### config.mk
export PLATFORM = ihp-sg13g2
export DESIGN_NAME = tdl_word_broker_mc
export DESIGN_NICKNAME = d
export VERILOG_FILES = /design/src/rtl/tdl_tdc_pkg.sv /design/src/rtl/tdl_word_fifo.sv /design/src/rtl/tdl_word_broker_mc.sv
export SDC_FILE = /design/constraint.sdc
export NUM_CORES = 1
export LEC_CHECK = 0
export BUFFER_PORTS_ARGS = -buffer_cell sg13g2_buf_2
export CORE_MARGIN = 20
export CORE_UTILIZATION = 57
export CTS_CLUSTER_DIAMETER = 80
export DETAILED_ROUTE_END_ITERATION = 8
export PLACE_DENSITY = 0.88
export REMOVE_ABC_BUFFERS = 1
export SYNTH_ARGS = -nofsm -noshare
export SYNTH_HDL_FRONTEND = slang
export SYNTH_SLANG_ARGS = --single-unit
### constraint.sdc
create_clock -name CLK -period 2.1 [get_ports CLK]
set_input_delay 0.42 -clock CLK [delete_from_list [all_inputs] [get_ports CLK]]
set_output_delay 0.42 -clock CLK [all_outputs]
set_load 0.05 [all_outputs]
### src/rtl/tdl_tdc_pkg.sv
// Shared constants for the TDL TDC word path: channel state codes, word types,
// the data-word identifier and the transition-to-word-type decode.
package tdl_tdc_pkg;

    localparam int IDLE             = 0;
    localparam int TRIGGERED        = 1;
    localparam int RIS_EDGE         = 2;
    localparam int FAL_EDGE         = 3;
    localparam int COUNTER_OVERFLOW = 4;
    localparam int MISSED           = 5;
    localparam int RESET            = 6;
    localparam int CALIB            = 7;
    localparam int CALIB_HIT        = 8;

    typedef enum logic [2:0] {
        WT_TRIGGERED        = 3'd0,
        WT_RISING           = 3'd1,
        WT_FALLING          = 3'd2,
        WT_TIMESTAMP        = 3'd3,
        WT_COUNTER_OVERFLOW = 3'd4,
        WT_CALIB            = 3'd5,
        WT_MISS             = 3'd6,
        WT_RESET            = 3'd7
    } word_type_e;

    localparam logic [3:0] DATA_IDENTIFIER = 4'b0100;
    localparam int         WORD_BITS       = 32;

    // Returns 1 when the (previous, current) state pair produces a word.
    function automatic logic decode_transition(
        input  int         prev,
        input  int         cur,
        input  logic       en_trig,
        input  logic       en_ts,
        output word_type_e wtype
    );
        logic hit;
        hit   = 1'b1;
        wtype = WT_TRIGGERED;
        if (prev == IDLE && cur == TRIGGERED) begin
            hit = en_trig;
        end else if (prev == TRIGGERED && cur == RIS_EDGE) begin
            wtype = WT_RISING;
        end else if (prev == RIS_EDGE && cur == FAL_EDGE) begin
            wtype = WT_FALLING;
        end else if (prev == FAL_EDGE && cur == IDLE) begin
            wtype = WT_TIMESTAMP;
            hit   = en_ts;
        end else if (prev == COUNTER_OVERFLOW && cur == IDLE) begin
            wtype = WT_COUNTER_OVERFLOW;
        end else if (prev == MISSED && cur == IDLE) begin
            wtype = WT_MISS;
        end else if (prev == RESET && cur == IDLE) begin
            wtype = WT_RESET;
        end else if (prev == CALIB && cur == CALIB_HIT) begin
            wtype = WT_CALIB;
        end else begin
            hit = 1'b0;
        end
        return hit;
    endfunction

endpackage

### src/rtl/tdl_word_fifo.sv
// Synchronous first-word-fall-through FIFO for one channel's data words.
// Pushes into a full FIFO are ignored; pops from an empty FIFO are ignored.
module tdl_word_fifo #(
    parameter int DEPTH = 4,
    parameter int WIDTH = 32
) (
    input  logic             CLK,
    input  logic             RST,
    input  logic             push,
    input  logic [WIDTH-1:0] push_data,
    input  logic             pop,
    output logic [WIDTH-1:0] pop_data,
    output logic             full,
    output logic             empty
);
    localparam int AW = $clog2(DEPTH);

    logic [WIDTH-1:0] mem [DEPTH];
    logic [AW-1:0]    wr_ptr;
    logic [AW-1:0]    rd_ptr;
    logic [AW:0]      count;
    logic             do_push;
    logic             do_pop;

    assign full     = (count == (AW+1)'(DEPTH));
    assign empty    = (count == '0);
    assign do_push  = push && !full;
    assign do_pop   = pop && !empty;
    assign pop_data = mem[rd_ptr];

    // NOTE: state registers use non-blocking assignments so every flop samples pre-edge values.
    always_ff @(posedge CLK) begin
        if (RST) begin
            wr_ptr <= '0;
            rd_ptr <= '0;
            count  <= '0;
        end else begin
            if (do_push) wr_ptr <= wr_ptr + 1'b1;
            if (do_pop)  rd_ptr <= rd_ptr + 1'b1;
            count <= count + (AW+1)'(do_push) - (AW+1)'(do_pop);
        end
    end

    // NOTE: storage is not reset; the pointers and count alone decide what is readable.
    always_ff @(posedge CLK) begin
        if (do_push) mem[wr_ptr] <= push_data;
    end

endmodule

### src/rtl/tdl_word_broker_mc.sv
// Multi-channel TDL TDC word broker: per-channel transition decode, per-channel FIFO,
// round-robin merge onto one ready/valid stream. Optional macro: TDL_BROKER_LOST_CNT_EN.
module tdl_word_broker_mc
    import tdl_tdc_pkg::*;
#(
    parameter int CHANNELS       = 4,
    parameter int CH_BITS        = 2,
    parameter int STATE_BITS     = 4,
    parameter int COUNTER_BITS   = 10,
    parameter int FINE_TIME_BITS = 2,
    parameter int ENCODE_BITS    = 7,
    parameter int FIFO_DEPTH     = 4
) (
    input  logic                                CLK,
    input  logic                                RST,
    input  logic [CHANNELS*STATE_BITS-1:0]      tdc_state,
    input  logic [CHANNELS*COUNTER_BITS-1:0]    corse_time,
    input  logic [CHANNELS*FINE_TIME_BITS-1:0]  fine_time,
    input  logic [CHANNELS*ENCODE_BITS-1:0]     tdl_time,
    input  logic [15:0]                         timestamp,
    input  logic [CHANNELS-1:0]                 channel_en,
    input  logic                                en_write_timestamp,
    input  logic                                en_write_trigger_distance,
    input  logic                                out_ready,
    output logic                                out_valid,
    output logic [31:0]                         out_word,
    output logic [CHANNELS-1:0]                 fifo_overflow,
    output logic [CHANNELS*8-1:0]               lost_cnt
);
    localparam int PL        = 25 - CH_BITS;
    localparam int TIME_BITS = COUNTER_BITS + FINE_TIME_BITS + ENCODE_BITS;
    localparam int CAL_BITS  = FINE_TIME_BITS + ENCODE_BITS;
    localparam int PTR_BITS  = (CHANNELS > 1) ? $clog2(CHANNELS) : 1;

    if (TIME_BITS > PL) begin : g_bad_time_width
        $error("time payload does not fit the word payload field");
    end
    if (PL < 16) begin : g_bad_payload_width
        $error("payload field narrower than the 16-bit timestamp");
    end
    if (CHANNELS < 1 || CHANNELS > 64 || (2 ** CH_BITS) < CHANNELS) begin : g_bad_channels
        $error("CHANNELS out of range or CH_BITS too narrow");
    end
    if (FIFO_DEPTH < 2 || (FIFO_DEPTH & (FIFO_DEPTH - 1)) != 0) begin : g_bad_depth
        $error("FIFO_DEPTH must be a power of two and at least 2");
    end

    logic [WORD_BITS-1:0] fifo_data [CHANNELS];
    logic [WORD_BITS-1:0] gen_word  [CHANNELS];
    logic [CHANNELS-1:0]  gen_valid;
    logic [CHANNELS-1:0]  fifo_full;
    logic [CHANNELS-1:0]  fifo_empty;
    logic [CHANNELS-1:0]  fifo_pop;
    logic [CHANNELS-1:0]  drop;

    // Full is a registered flag, so a same-cycle pop never rescues an arriving word.
    assign drop = gen_valid & fifo_full;

    for (genvar i = 0; i < CHANNELS; i++) begin : g_ch
        localparam logic [CH_BITS-1:0] CH_ID = CH_BITS'(i);

        logic [STATE_BITS-1:0] prev_state;
        logic [STATE_BITS-1:0] cur_state;
        word_type_e            wtype;
        logic                  hit;
        logic [PL-1:0]         payload;

        assign cur_state = tdc_state[i*STATE_BITS +: STATE_BITS];

        always_ff @(posedge CLK) begin
            if (RST) prev_state <= STATE_BITS'(IDLE);
            else     prev_state <= cur_state;
        end

        // NOTE: every always_comb output gets a default first so no path infers a latch.
        always_comb begin
            payload = '0;
            hit     = decode_transition(int'(prev_state), int'(cur_state),
                                        en_write_trigger_distance, en_write_timestamp, wtype);
            case (wtype)
                WT_TRIGGERED, WT_RISING, WT_FALLING:
                    payload[TIME_BITS-1:0] = {corse_time[i*COUNTER_BITS +: COUNTER_BITS],
                                              fine_time[i*FINE_TIME_BITS +: FINE_TIME_BITS],
                                              tdl_time[i*ENCODE_BITS +: ENCODE_BITS]};
                WT_TIMESTAMP:
                    payload[PL-1 -: 16] = timestamp;
                WT_CALIB:
                    payload[CAL_BITS-1:0] = {fine_time[i*FINE_TIME_BITS +: FINE_TIME_BITS],
                                             tdl_time[i*ENCODE_BITS +: ENCODE_BITS]};
                default: payload = '0;
            endcase
        end

        assign gen_valid[i] = channel_en[i] && hit;
        assign gen_word[i]  = {DATA_IDENTIFIER, CH_ID, wtype, payload};

        tdl_word_fifo #(
            .DEPTH (FIFO_DEPTH),
            .WIDTH (WORD_BITS)
        ) u_fifo (
            .CLK       (CLK),
            .RST       (RST),
            .push      (gen_valid[i] && !fifo_full[i]),
            .push_data (gen_word[i]),
            .pop       (fifo_pop[i]),
            .pop_data  (fifo_data[i]),
            .full      (fifo_full[i]),
            .empty     (fifo_empty[i])
        );

`ifdef TDL_BROKER_LOST_CNT_EN
        logic [7:0] lost;

        always_ff @(posedge CLK) begin
            if (RST)                          lost <= '0;
            else if (drop[i] && lost != 8'hFF) lost <= lost + 8'd1;
        end

        assign lost_cnt[i*8 +: 8] = lost;
`else
        assign lost_cnt[i*8 +: 8] = 8'h00;
`endif
    end

    always_ff @(posedge CLK) begin
        if (RST) fifo_overflow <= '0;
        else     fifo_overflow <= fifo_overflow | drop;
    end

    logic [PTR_BITS-1:0] rr_ptr;
    logic [PTR_BITS-1:0] pick;
    logic [PTR_BITS-1:0] idx;
    logic                pick_valid;
    logic                load;
    int                  sum;

    assign load = !out_valid || out_ready;

    // First non-empty channel at or after the pointer, wrapping modulo CHANNELS.
    always_comb begin
        pick       = rr_ptr;
        pick_valid = 1'b0;
        idx        = '0;
        sum        = 0;
        for (int k = 0; k < CHANNELS; k++) begin
            sum = int'(rr_ptr) + k;
            if (sum >= CHANNELS) sum = sum - CHANNELS;
            idx = PTR_BITS'(sum);
            if (!pick_valid && !fifo_empty[idx]) begin
                pick_valid = 1'b1;
                pick       = idx;
            end
        end
    end

    always_comb begin
        fifo_pop = '0;
        if (load && pick_valid) fifo_pop[pick] = 1'b1;
    end

    always_ff @(posedge CLK) begin
        if (RST) begin
            out_valid <= 1'b0;
            out_word  <= '0;
            rr_ptr    <= '0;
        end else if (load) begin
            out_valid <= pick_valid;
            if (pick_valid) begin
                out_word <= fifo_data[pick];
                rr_ptr   <= (int'(pick) == CHANNELS - 1) ? '0 : pick + 1'b1;
            end
        end
    end

endmodule

==> flow_summary.ini, run 1 <==
[run_status]
outcome = finished, violations left
violations = fanout limit

[timing]
postLayoutSetupSlackWorst_ps = 142
rsz0062_at_grt = no
slew_headroom_pct = 81.6
slew_viol_final = 0
final_hold_viol_count = 0
setup_viol = 0
fin_skew_ps = 24.9
fin_crit_ps = 1960
drv_fanout = 1
tightest_slew_ps = 462
fmax_mhz = 511
post-route-period-util_pct = 93.2

[synth]
synth_area_leader_cell = dfrbpq_1
synth-seq-cells = 504
synthTopCellsByArea = dfrbpq_1, mux4_1, o21ai_1
ys_seq_area_share_pct = 53.6
synth.distinct_cells = 42
synth_ff_type = dfrbpq_1
yosys.area.top_type_share_pct = 53.6
yosys_warnings = 1
postSynthCellCount = 2286
syn_avg_cell_area_um2 = 20.2
synthesis.area_mm2 = 0.0461

[placement]
postPlaceCellArea_mm2 = 0.0493
globalplace.congestion = 0.527
pre_cts_ws_ps = -35.7
dp.cells = 2917
portBuffers = 150
dp_hpwl_um = 74900

[finish]
nNetsFinal = 3117
final_cells = 3001
area_growth_pct = 15.1
drive_gt1_share_pct = 10.8
num_antenna_cells = 0
fin_area_mm2 = 0.0530

[hold_path]
hold_depth = 2
hold_class = reg2reg
worstHoldStart = g_ch[3].u_fifo.mem[1][3]

[routing]
drt-wirelength-per-cell_um = 33.4
vias = 19600
initialDrtViolationCount = 1523
antenna_left = 0
routed_wirelength_um = 100000
remaining_drc_errors = 0
viasPerCell = 6.54
drt_first_pass_iters = 5

[cts]
cts_tree = built
clk_path_buf_depth = 3
clk_latency_ps = 330
clockRootBuffer = buf_16
post-cts-setup-buffers = 0
cts_buffers = 81
hold_buffers = 0
cts_sinks = 504
cts.repair.resized = 0
clk_pin_slew_worst_paths_ps = 20
cts-htree-levels = 4

[die]
rows = 74
die_h_um = 324
nWellTaps = 0
start_util_pct = 58.1
core_area_mm2 = 0.0794
io_pins = 186
die-area_mm2 = 0.105
die_w_um = 324

[critical_path]
crit_type = reg2reg
arrival_ps = 2130
setup.worst_path.start = g_ch[1].prev_state[2]
critPathCaptureType = flop
crit_fanout = 8
required_ps = 2280
r2r_cells = 9
timing.rr.start = g_ch[1].prev_state[2]
start_kind = flop

[grt]
grt_pass1_wl_um = 149000
grt_pass1_vias = 19200
antenna_found_initial = 0
grt.total_usage_pct = 12.1
grt_max_degree = 17
grt-ovfl-total = 0

[power]
switching_power_uw = 6870
leakagePower_uw = 2.03
p_seq_share_pct = 47.9
switching_share_pct = 22.7
vdd_drop_max_uv = 21000
comb_power_share_pct = 23.8
p_int_uw = 23400
p_per_area_mw_per_mm2 = 571
total_power_uw = 30300
clkPwrFrac_pct = 28.3

[flow_run]
drv_cap = 0
## placed cells by master, fill, tap and decap left out, types with 8 or more instances in the layout
cell type	n
dfrbpq_1	504
tiehi	504
nand2_1	464
o21ai_1	379
buf_1	201
buf_2	194
mux4_1	121
buf_16	81
mux2_1	73
a22oi_1	60
nor2_1	50
a21oi_1	46
nor2b_1	35
tielo	35
and2_1	29
inv_1	26
xnor2_1	23
nand3_1	19
a221oi_1	16
nand4_1	14
nor3_1	13
nand3b_1	11
buf_4	11
xor2_1	10
buf_8	10
and4_1	9
and3_1	8
## cells by family after synthesis
logic type,share of synthesized area [%]
AO/OA/AOI/OAI,10.5
XOR/XNOR,1.04
buffers and inverters,9.51
flip-flops,53.6
multiplexers,12.9
other,0.0315
AND/OR/NAND/NOR,12.4
## power by group through the flow
stage               combinational [µW]  clock (µW)  sequential (µW)
floorplan                         4840           0            14800
global placement                  6820           0            14500
detailed placement                6960           0            14600
CTS                               7090        8560            14500
global route                      7580        8880            14500
finish                            7210        8570            14500
## routing by layer
layer	GRT usage [%]	wire (µm)	vias up
Metal1	-	-	9301
Metal2	32.5	52200	9255
Metal3	17.1	40000	1059
Metal4	0.764	7880	18
Metal5	0	147	-
## final timing paths
kind,endpoint,slack (ps)
min reg2reg,g_ch[3].u_fifo.mem[1][3],280
max reg2reg,g_ch[1].u_fifo.mem[0][0],140
max,g_ch[1].u_fifo.mem[0][0],140
min,g_ch[3].u_fifo.mem[1][3],280
## worst max-delay path, cell delays in order, from the launching register on
cell,delay (ps)
dfrbpq_1,190
buf_1,170
nor2b_1,170
o21ai_1,80
a21oi_1,120
a21o_1,160
nand4_1,350
buf_2,230
buf_1,190
o21ai_1,150
## area by class of cell
cell class | count | area, µm²
timing repair buffer | 414 | 3570
clock inverter | 1 | 7.26
clock buffer | 83 | 3720
multi-input combinational | 1432 | 17000
fill | 3388 | 26300
sequential | 504 | 24700
inverter | 28 | 156
tie | 539 | 3910
## through the flow
step	hold slack (ps)	TNS [ps]	utilization, %
5_1_grt	249	0	66.8
2_1_floorplan	262	-212750	-
3_3_place_gp	270	-19.4	62.1
6_report	281	0	66.8
4_1_cts	247	0	66.8
3_5_place_dp	275	-73.0	62.1
## registers in the layout, indices dropped and copies added, names as in the netlist, named ones only
name / flops
g_ch.u_fifo.wr_ptr: 8
out_valid: 1
fifo_overflow: 4
g_ch.u_fifo.mem: 416
g_ch.prev_state: 16
out_word: 29
g_ch.u_fifo.count: 12
rr_ptr: 2
g_ch.u_fifo.rd_ptr: 8
## synth_stat cells (all sizes together), types with 16 or more instances
| cell type | count |
|---|---|
| a21oi | 50 |
| a221oi | 16 |
| a22oi | 60 |
| and2 | 30 |
| buf | 320 |
| dfrbpq | 504 |
| inv | 28 |
| mux2 | 73 |
| mux4 | 121 |
| nand2 | 468 |
| nand3 | 19 |
| nor2 | 51 |
| nor2b | 36 |
| nor3 | 19 |
| o21ai | 379 |
| xnor2 | 23 |
No activity file was read; power rests on OpenSTA's default activity.
==> run 2: changes to the inputs <==
--- a/config.mk
+++ b/config.mk
@@ -8,10 +8,12 @@
 export BUFFER_PORTS_ARGS = -buffer_cell sg13g2_buf_2
 export CORE_MARGIN = 20
 export CORE_UTILIZATION = 57
+export CTS_BUF_LIST = sg13g2_buf_8
 export CTS_CLUSTER_DIAMETER = 80
 export DETAILED_ROUTE_END_ITERATION = 8
-export PLACE_DENSITY = 0.88
+export PLACE_DENSITY = 0.87
 export REMOVE_ABC_BUFFERS = 1
 export SYNTH_ARGS = -nofsm -noshare
 export SYNTH_HDL_FRONTEND = slang
+export SYNTH_HIERARCHICAL = 1
 export SYNTH_SLANG_ARGS = --single-unit
==> run 2 against run 1 <==
Effect of this change:
- the run still ends with fanout limit unresolved
- sequential cell count up 99
- sequential share of layout area up 0.40 points
- die area increased by 14%
- synthesized cell count fell by 5.7%
- routed wire length is 5.5% higher
- fmax increased by 0.21%
- clock skew fell by 10 ps
- worst setup slack better by 4.1 ps
- critical endpoint is now g_ch[0].u_fifo/rd_ptr[1]
- register-to-register slack about the same
==> flow_summary.ini, run 2 <==
[run_status]
outcome = finished, violations left
violations = fanout limit

[routing]
viasPerCell = 6.01
drt_first_pass_iters = 5
initialDrtViolationCount = 1096
routed_wirelength_um = 106000
remaining_drc_errors = 0
drt-wirelength-per-cell_um = 33.2
vias = 19100
antenna_left = 0

[placement]
globalplace.congestion = 0.529
dp.cells = 3083
portBuffers = 153
dp_hpwl_um = 84300

[finish]
area_growth_pct = 17.8
drive_gt1_share_pct = 13.6
top_regs = g_ch.u_fifo/mem x512, out_word x32, g_ch.prev_state x16
mostFrequentLayoutCell = tiehi
post-route-util_pct = 68.0
final_cells = 3181
layout_common_cells = tiehi, dfrbpq_1, mux2_1, buf_2, buf_8
nNetsFinal = 3295
top_register = g_ch.u_fifo/mem
num_antenna_cells = 0
largest_reg_flops = 512

[synth]
synthesis.area_mm2 = 0.0534
syn_avg_cell_area_um2 = 24.8
synthTopCellsByArea = dfrbpq_1, mux2_1, mux4_1
yosysMostFrequentCell = dfrbpq_1
yosys_warnings = 7
synth-seq-cells = 603
yosys-top-cells-count = dfrbpq_1, mux2_1, mux4_1, inv_1
synth.distinct_cells = 44
synth_ff_type = dfrbpq_1
ys_seq_area_share_pct = 55.3
synth_area_leader_cell = dfrbpq_1
postSynthCellCount = 2155
yosys.area.top_type_share_pct = 55.3

[critical_path]
crit_type = reg2reg
timing.rr.start = g_ch[1].u_fifo/count[2]
required_ps = 2340
r2r_slack_ps = 150
critPathCaptureType = flop
r2r_cells = 11
arrival_ps = 2190
start_kind = flop
reg2reg_to = g_ch[0].u_fifo/rd_ptr[1]
crit_fanout = 8

[die]
die-area_mm2 = 0.120
io_pins = 186
die_h_um = 346
core_area_mm2 = 0.0925
nWellTaps = 0
rows = 80
die_w_um = 346
start_util_pct = 57.8

[power]
total_power_uw = 24900
leakagePower_uw = 2.30
p_per_area_mw_per_mm2 = 396
vdd_drop_max_uv = 4820

[grt]
grt-ovfl-total = 0
grt.total_usage_pct = 11.3
grt_max_degree = 17
antenna_found_initial = 0
grt_pass1_wl_um = 157000
grt_pass1_vias = 20100

[cts]
cts-htree-levels = 4
clk_latency_ps = 380
cts_sinks = 603
clk_pin_slew_worst_paths_ps = 30
post-cts-setup-buffers = 0
clockRootBuffer = buf_8
clk_path_buf_depth = 3
cts_tree = built
cts_buffers = 93

[hold_path]
hold_depth = 2
worstHoldStart = tdc_state[6]
hold_class = in2reg
whs_endpoint = g_ch[1].prev_state[2]

[timing]
slew_headroom_pct = 81.2
fin_skew_ps = 14.6
drv_fanout = 1
slew_viol_final = 0
post-route-period-util_pct = 93.0
finalSetupTns_ps = 0
setup_viol = 0
hold_slack_ps = 198
fin_crit_ps = 1950
tightest_slew_ps = 470
rsz0062_at_grt = no
final_hold_viol_count = 0
fmax_mhz = 512

[flow_run]
drv_cap = 0
==> run 2: cell types whose count changed after synthesis, sizes merged, moves of 13 or more <==
cell / change
a22oi: +16
mux2: +501
inv: +56
o21ai: -330
buf: -125
nor2b: +38
dfrbpq: +99
nand2b: +14
nand2: -389
a21oi: -13
==> run 2: area by class of cell <==
cell class	instances	area [µm²]
fill	3850	29500
inverter	84	459
sequential	603	29500
clock buffer	97	2290
timing repair buffer	398	4440
tie	731	5310
multi-input combinational	1267	20900
clock inverter	1	10.9
==> run 2: kinds of logic after synthesis <==
logic type / after synthesis / synth area share [%]
XOR/XNOR: 27 / 0.734
AND/OR/NAND/NOR: 365 / 6.30
flip-flops: 603 / 55.3
AO/OA/AOI/OAI: 173 / 3.31
multiplexers: 702 / 28.7
buffers and inverters: 279 / 5.55
other: 6 / 0.0816
==> run 2: critical path, cell delays in order (launching register included) <==
cell and delay (ps):
dfrbpq_1 230, nor3_1 270, buf_1 160, nand2b_1 90, a21oi_1 100, a221oi_1 60, buf_2 170, nor2_1 220
buf_1 170, nand3b_1 130, xor2_1 120, nor2_1 100
==> run 2: worst max-delay path by stage <==
stage / startpoint / endpoint / cells past startpoint
6_report: g_ch[1].u_fifo/count[2] / g_ch[0].u_fifo/rd_ptr[1] / 11
5_1_grt: g_ch[1].u_fifo/count[2] / g_ch[2].u_fifo/count[1] / 11
4_1_cts: g_ch[0].u_fifo/count[0] / out_word[6] / 11
3_5_place_dp: tdc_state[14] / g_ch[3].u_fifo/mem[0][30] / 13
3_3_place_gp: tdc_state[14] / g_ch[3].u_fifo/mem[3][16] / 12
2_1_floorplan: g_ch[2].u_fifo/count[1] / g_ch[0].u_fifo/count[2] / 8
==> run 2: through the flow <==
stage,setup WS (ps),instance area [µm²]
after floorplan,-3120,56200
after global placement,-6.56,60600
after detailed placement,-99.4,60600
after CTS,50.4,62900
after global routing,16.0,62900
final,147,62900
==> run 2: per-layer routing <==
layer / up-vias / wire, µm / track usage, %
Metal5: - / 61 / 0
Metal3: 532 / 44800 / 17.3
Metal1: 9673 / - / -
Metal4: 5 / 4420 / 0.442
Metal2: 8911 / 56500 / 28.7
==> run 2: repair_timing <==
item,CTS,global route
gates resized for setup,0,7
hold buffers,0,0
endpoints found under the setup margin,0,100
==> run 2: power by group <==
| part | switching, µW | internal, µW | total (µW) |
|---|---|---|---|
| Clock | 2830 | 3400 | 6230 |
| Sequential | 285 | 16500 | 16800 |
| Combinational | 851 | 1050 | 1900 |
==> run 3: changes to the inputs <==
--- a/config.mk
+++ b/config.mk
@@ -6,12 +6,14 @@
 export NUM_CORES = 1
 export LEC_CHECK = 0
 export BUFFER_PORTS_ARGS = -buffer_cell sg13g2_buf_2
+export CELL_PAD_IN_SITES_DETAIL_PLACEMENT = 1
+export CELL_PAD_IN_SITES_GLOBAL_PLACEMENT = 1
 export CORE_MARGIN = 20
-export CORE_UTILIZATION = 57
+export CORE_UTILIZATION = 54
 export CTS_BUF_LIST = sg13g2_buf_8
 export CTS_CLUSTER_DIAMETER = 80
 export DETAILED_ROUTE_END_ITERATION = 8
-export PLACE_DENSITY = 0.87
+export PLACE_DENSITY = 0.93
 export REMOVE_ABC_BUFFERS = 1
 export SYNTH_ARGS = -nofsm -noshare
 export SYNTH_HDL_FRONTEND = slang
==> constraint.sdc (replaced) <==
create_clock -name CLK -period 2.1 [get_ports CLK]
set_input_delay 0 -clock CLK [delete_from_list [all_inputs] [get_ports CLK]]
set_output_delay 0 -clock CLK [all_outputs]
set_load 0.05 [all_outputs]
==> run 3 against run 2 <==
Effect of this change:
- the flow finishes with violations (fanout limit, setup timing)
- count of clock-buffer cells in the layout is the same
- global-route usage grew 1.2 points
- largest cell class unchanged
- sequential share of layout area shrank 0.65 points
- largest power group unchanged
- clock power grew 2%
- routed wire length grew 18%
- fmax shrank 7.8%
- hold slack lost 170 ps
- cell count grew 2.6%
- non-clock buffer count grew 80
- via count grew 5.6%
- critical endpoint is now g_ch[2].u_fifo/mem[1][2]
- worst setup slack lost 160 ps
- register-to-register slack lost 160 ps
==> flow_summary.ini, run 3 (same netlist as run 2, synthesis figures left out) <==
[timing]
setup_viol = 2
fin_crit_ps = 2120
post-route-period-util_pct = 101
fmax_mhz = 472
fin_skew_ps = 12.1
drv_fanout = 1
tightest_slew_ps = 662
postLayoutSetupSlackWorst_ps = -18.4
final_hold_viol_count = 0
rsz0062_at_grt = yes
slew_viol_final = 0
slew_headroom_pct = 73.6

[die]
die_h_um = 354
io_pins = 186
die_w_um = 354
start_util_pct = 54.9
rows = 82
nWellTaps = 0
die-area_mm2 = 0.126
core_area_mm2 = 0.0973

[routing]
viasPerCell = 6.19
antenna_left = 0
remaining_drc_errors = 0
dr_wl_metal4_um = 3930
drt-wirelength-per-cell_um = 38.2
drt_first_pass_iters = 5
initialDrtViolationCount = 1248
wl_metal2_um = 68400
routed_wirelength_um = 125000
vias = 20200
wl_metal3_um = 52400

[finish]
top_register = g_ch.u_fifo/mem
area_growth_pct = 19.5
drive_gt1_share_pct = 12.9
num_antenna_cells = 0
final_cells = 3264
layout_common_cells = tiehi, dfrbpq_1, mux2_1, buf_2, mux4_1
nNetsFinal = 3375
mostFrequentLayoutCell = tiehi
largest_reg_flops = 512
top_regs = g_ch.u_fifo/mem x512, out_word x32, g_ch.prev_state x16
fin_area_mm2 = 0.0638
n_fill_cell = 5510

[power]
leakagePower_uw = 2.16
p_per_area_mw_per_mm2 = 396
vdd_drop_max_uv = 6280

[cts]
cts-htree-levels = 4
clk_path_buf_depth = 3
cts_sinks = 603
clk_pin_slew_worst_paths_ps = 30
cts_tree = built
clockRootBuffer = buf_8
cts_buffers = 93
clk_latency_ps = 390

[grt]
grt_pass1_vias = 21500
grt-ovfl-total = 0
grt.total_usage_pct = 12.5
grt_max_degree = 17
antenna_found_initial = 0
grt_pass1_wl_um = 180000

[critical_path]
critPathCaptureType = flop
crit_fanout = 8
crit_path_cell_trace = nor4_2 > nand3_1 > nor2_2 > and2_1 > nor4_1 > nor3_1 > o21ai_1 > nor2b_1 > buf_2 > buf_4 > mux2_1
critPathMaxStageDelay_ps = 240
arrival_ps = 2380
crit_type = reg2reg
start_kind = flop
required_ps = 2360
slowest_stage = nor2b_1

[placement]
portBuffers = 153
dp_hpwl_um = 91700
globalplace.congestion = 0.525
dp.cells = 3054
postPlaceCellArea_mm2 = 0.0597

[flow_run]
drv_cap = 0

[run_status]
outcome = finished, violations left
violations = fanout limit, setup timing

[hold_path]
hold_class = in2reg
## run 3: changes by cell type in the layout (fill, tap and decap cells not counted), moves of 2 or more
cell and delta:
nor2_1 -5, nand2_2 +3, buf_4 +3, nand2_1 -3, inv_1 +3, buf_1 +10, nor2_2 +5, buf_16 -2
buf_2 +9, buf_8 -35, dlygate4sd3_1 +95
## run 3: timing repair
item	CTS	global route
pin swaps	0	5
endpoints found under the setup margin	7	480
setup buffers	0	14
hold buffers	89	6
gates resized for setup	2	33
hold endpoints to repair	295	15
## run 3: stage by stage
stage / total power, µW / utilization [%] / setup TNS, ps / hold slack, ps / setup slack [ps]
floorplan: 18200 / - / -399620 / 52.7 / -3120
global placement: 18700 / 61.4 / 0 / 165 / 56.3
detailed placement: 18800 / 61.4 / 0 / 167 / 0.385
CTS: 25200 / 65.2 / 0 / 0.179 / 1.97
global route: 25900 / 65.6 / -9830 / -2.22 / -186
finish: 25300 / 65.6 / -19.8 / 28.4 / -18.4
## run 3: worst max-delay path, delay by kind of cell, from the launching register on
family / cells / cell delay, ps
AO/OA/AOI/OAI: 1 / 210
flip-flops: 1 / 210
buffers and inverters: 2 / 320
AND/OR/NAND/NOR: 7 / 1060
multiplexers: 1 / 190
## run 3: area by class of cell
class                           count  area, µm²  share of cell area (%)
Inverter                           84        459                   0.719
Timing Repair Buffer              478       5270                    8.26
Multi-Input combinational cell   1267      20900                    32.8
Tie cell                          731       5310                    8.31
Sequential cell                   603      29500                    46.3
Clock inverter                      4       23.6                  0.0370
Clock buffer                       97       2290                    3.59
## run 3: where the power goes
| group | internal, µW | total (µW) | switching (µW) |
|---|---|---|---|
| combinational | 1140 | 2110 | 971 |
| clock | 3410 | 6360 | 2950 |
| sequential | 16500 | 16800 | 303 |
| total | 21100 | 25300 | 4220 |
## run 3: final timing paths
path              slack, ps  cells after the start                   from                   endpoint
hold reg to reg         290                      2       fifo_overflow[1]           fifo_overflow[1]
setup reg to reg        -20                     11  g_ch[2].prev_state[3]   g_ch[2].u_fifo/mem[1][2]
setup / recovery        -20                     11  g_ch[2].prev_state[3]   g_ch[2].u_fifo/mem[1][2]
hold / removal           30                      4         corse_time[39]  g_ch[3].u_fifo/mem[1][18]
## run 3: layer usage
layer | vias up | track usage (%) | part of all wire (%)
Metal3 | 571 | 19.2 | 42
Metal4 | 6 | 0.360 | 3.2
Metal2 | 9786 | 31.9 | 55
Metal5 | - | 0 | 0.014
Metal1 | 9836 | - | -
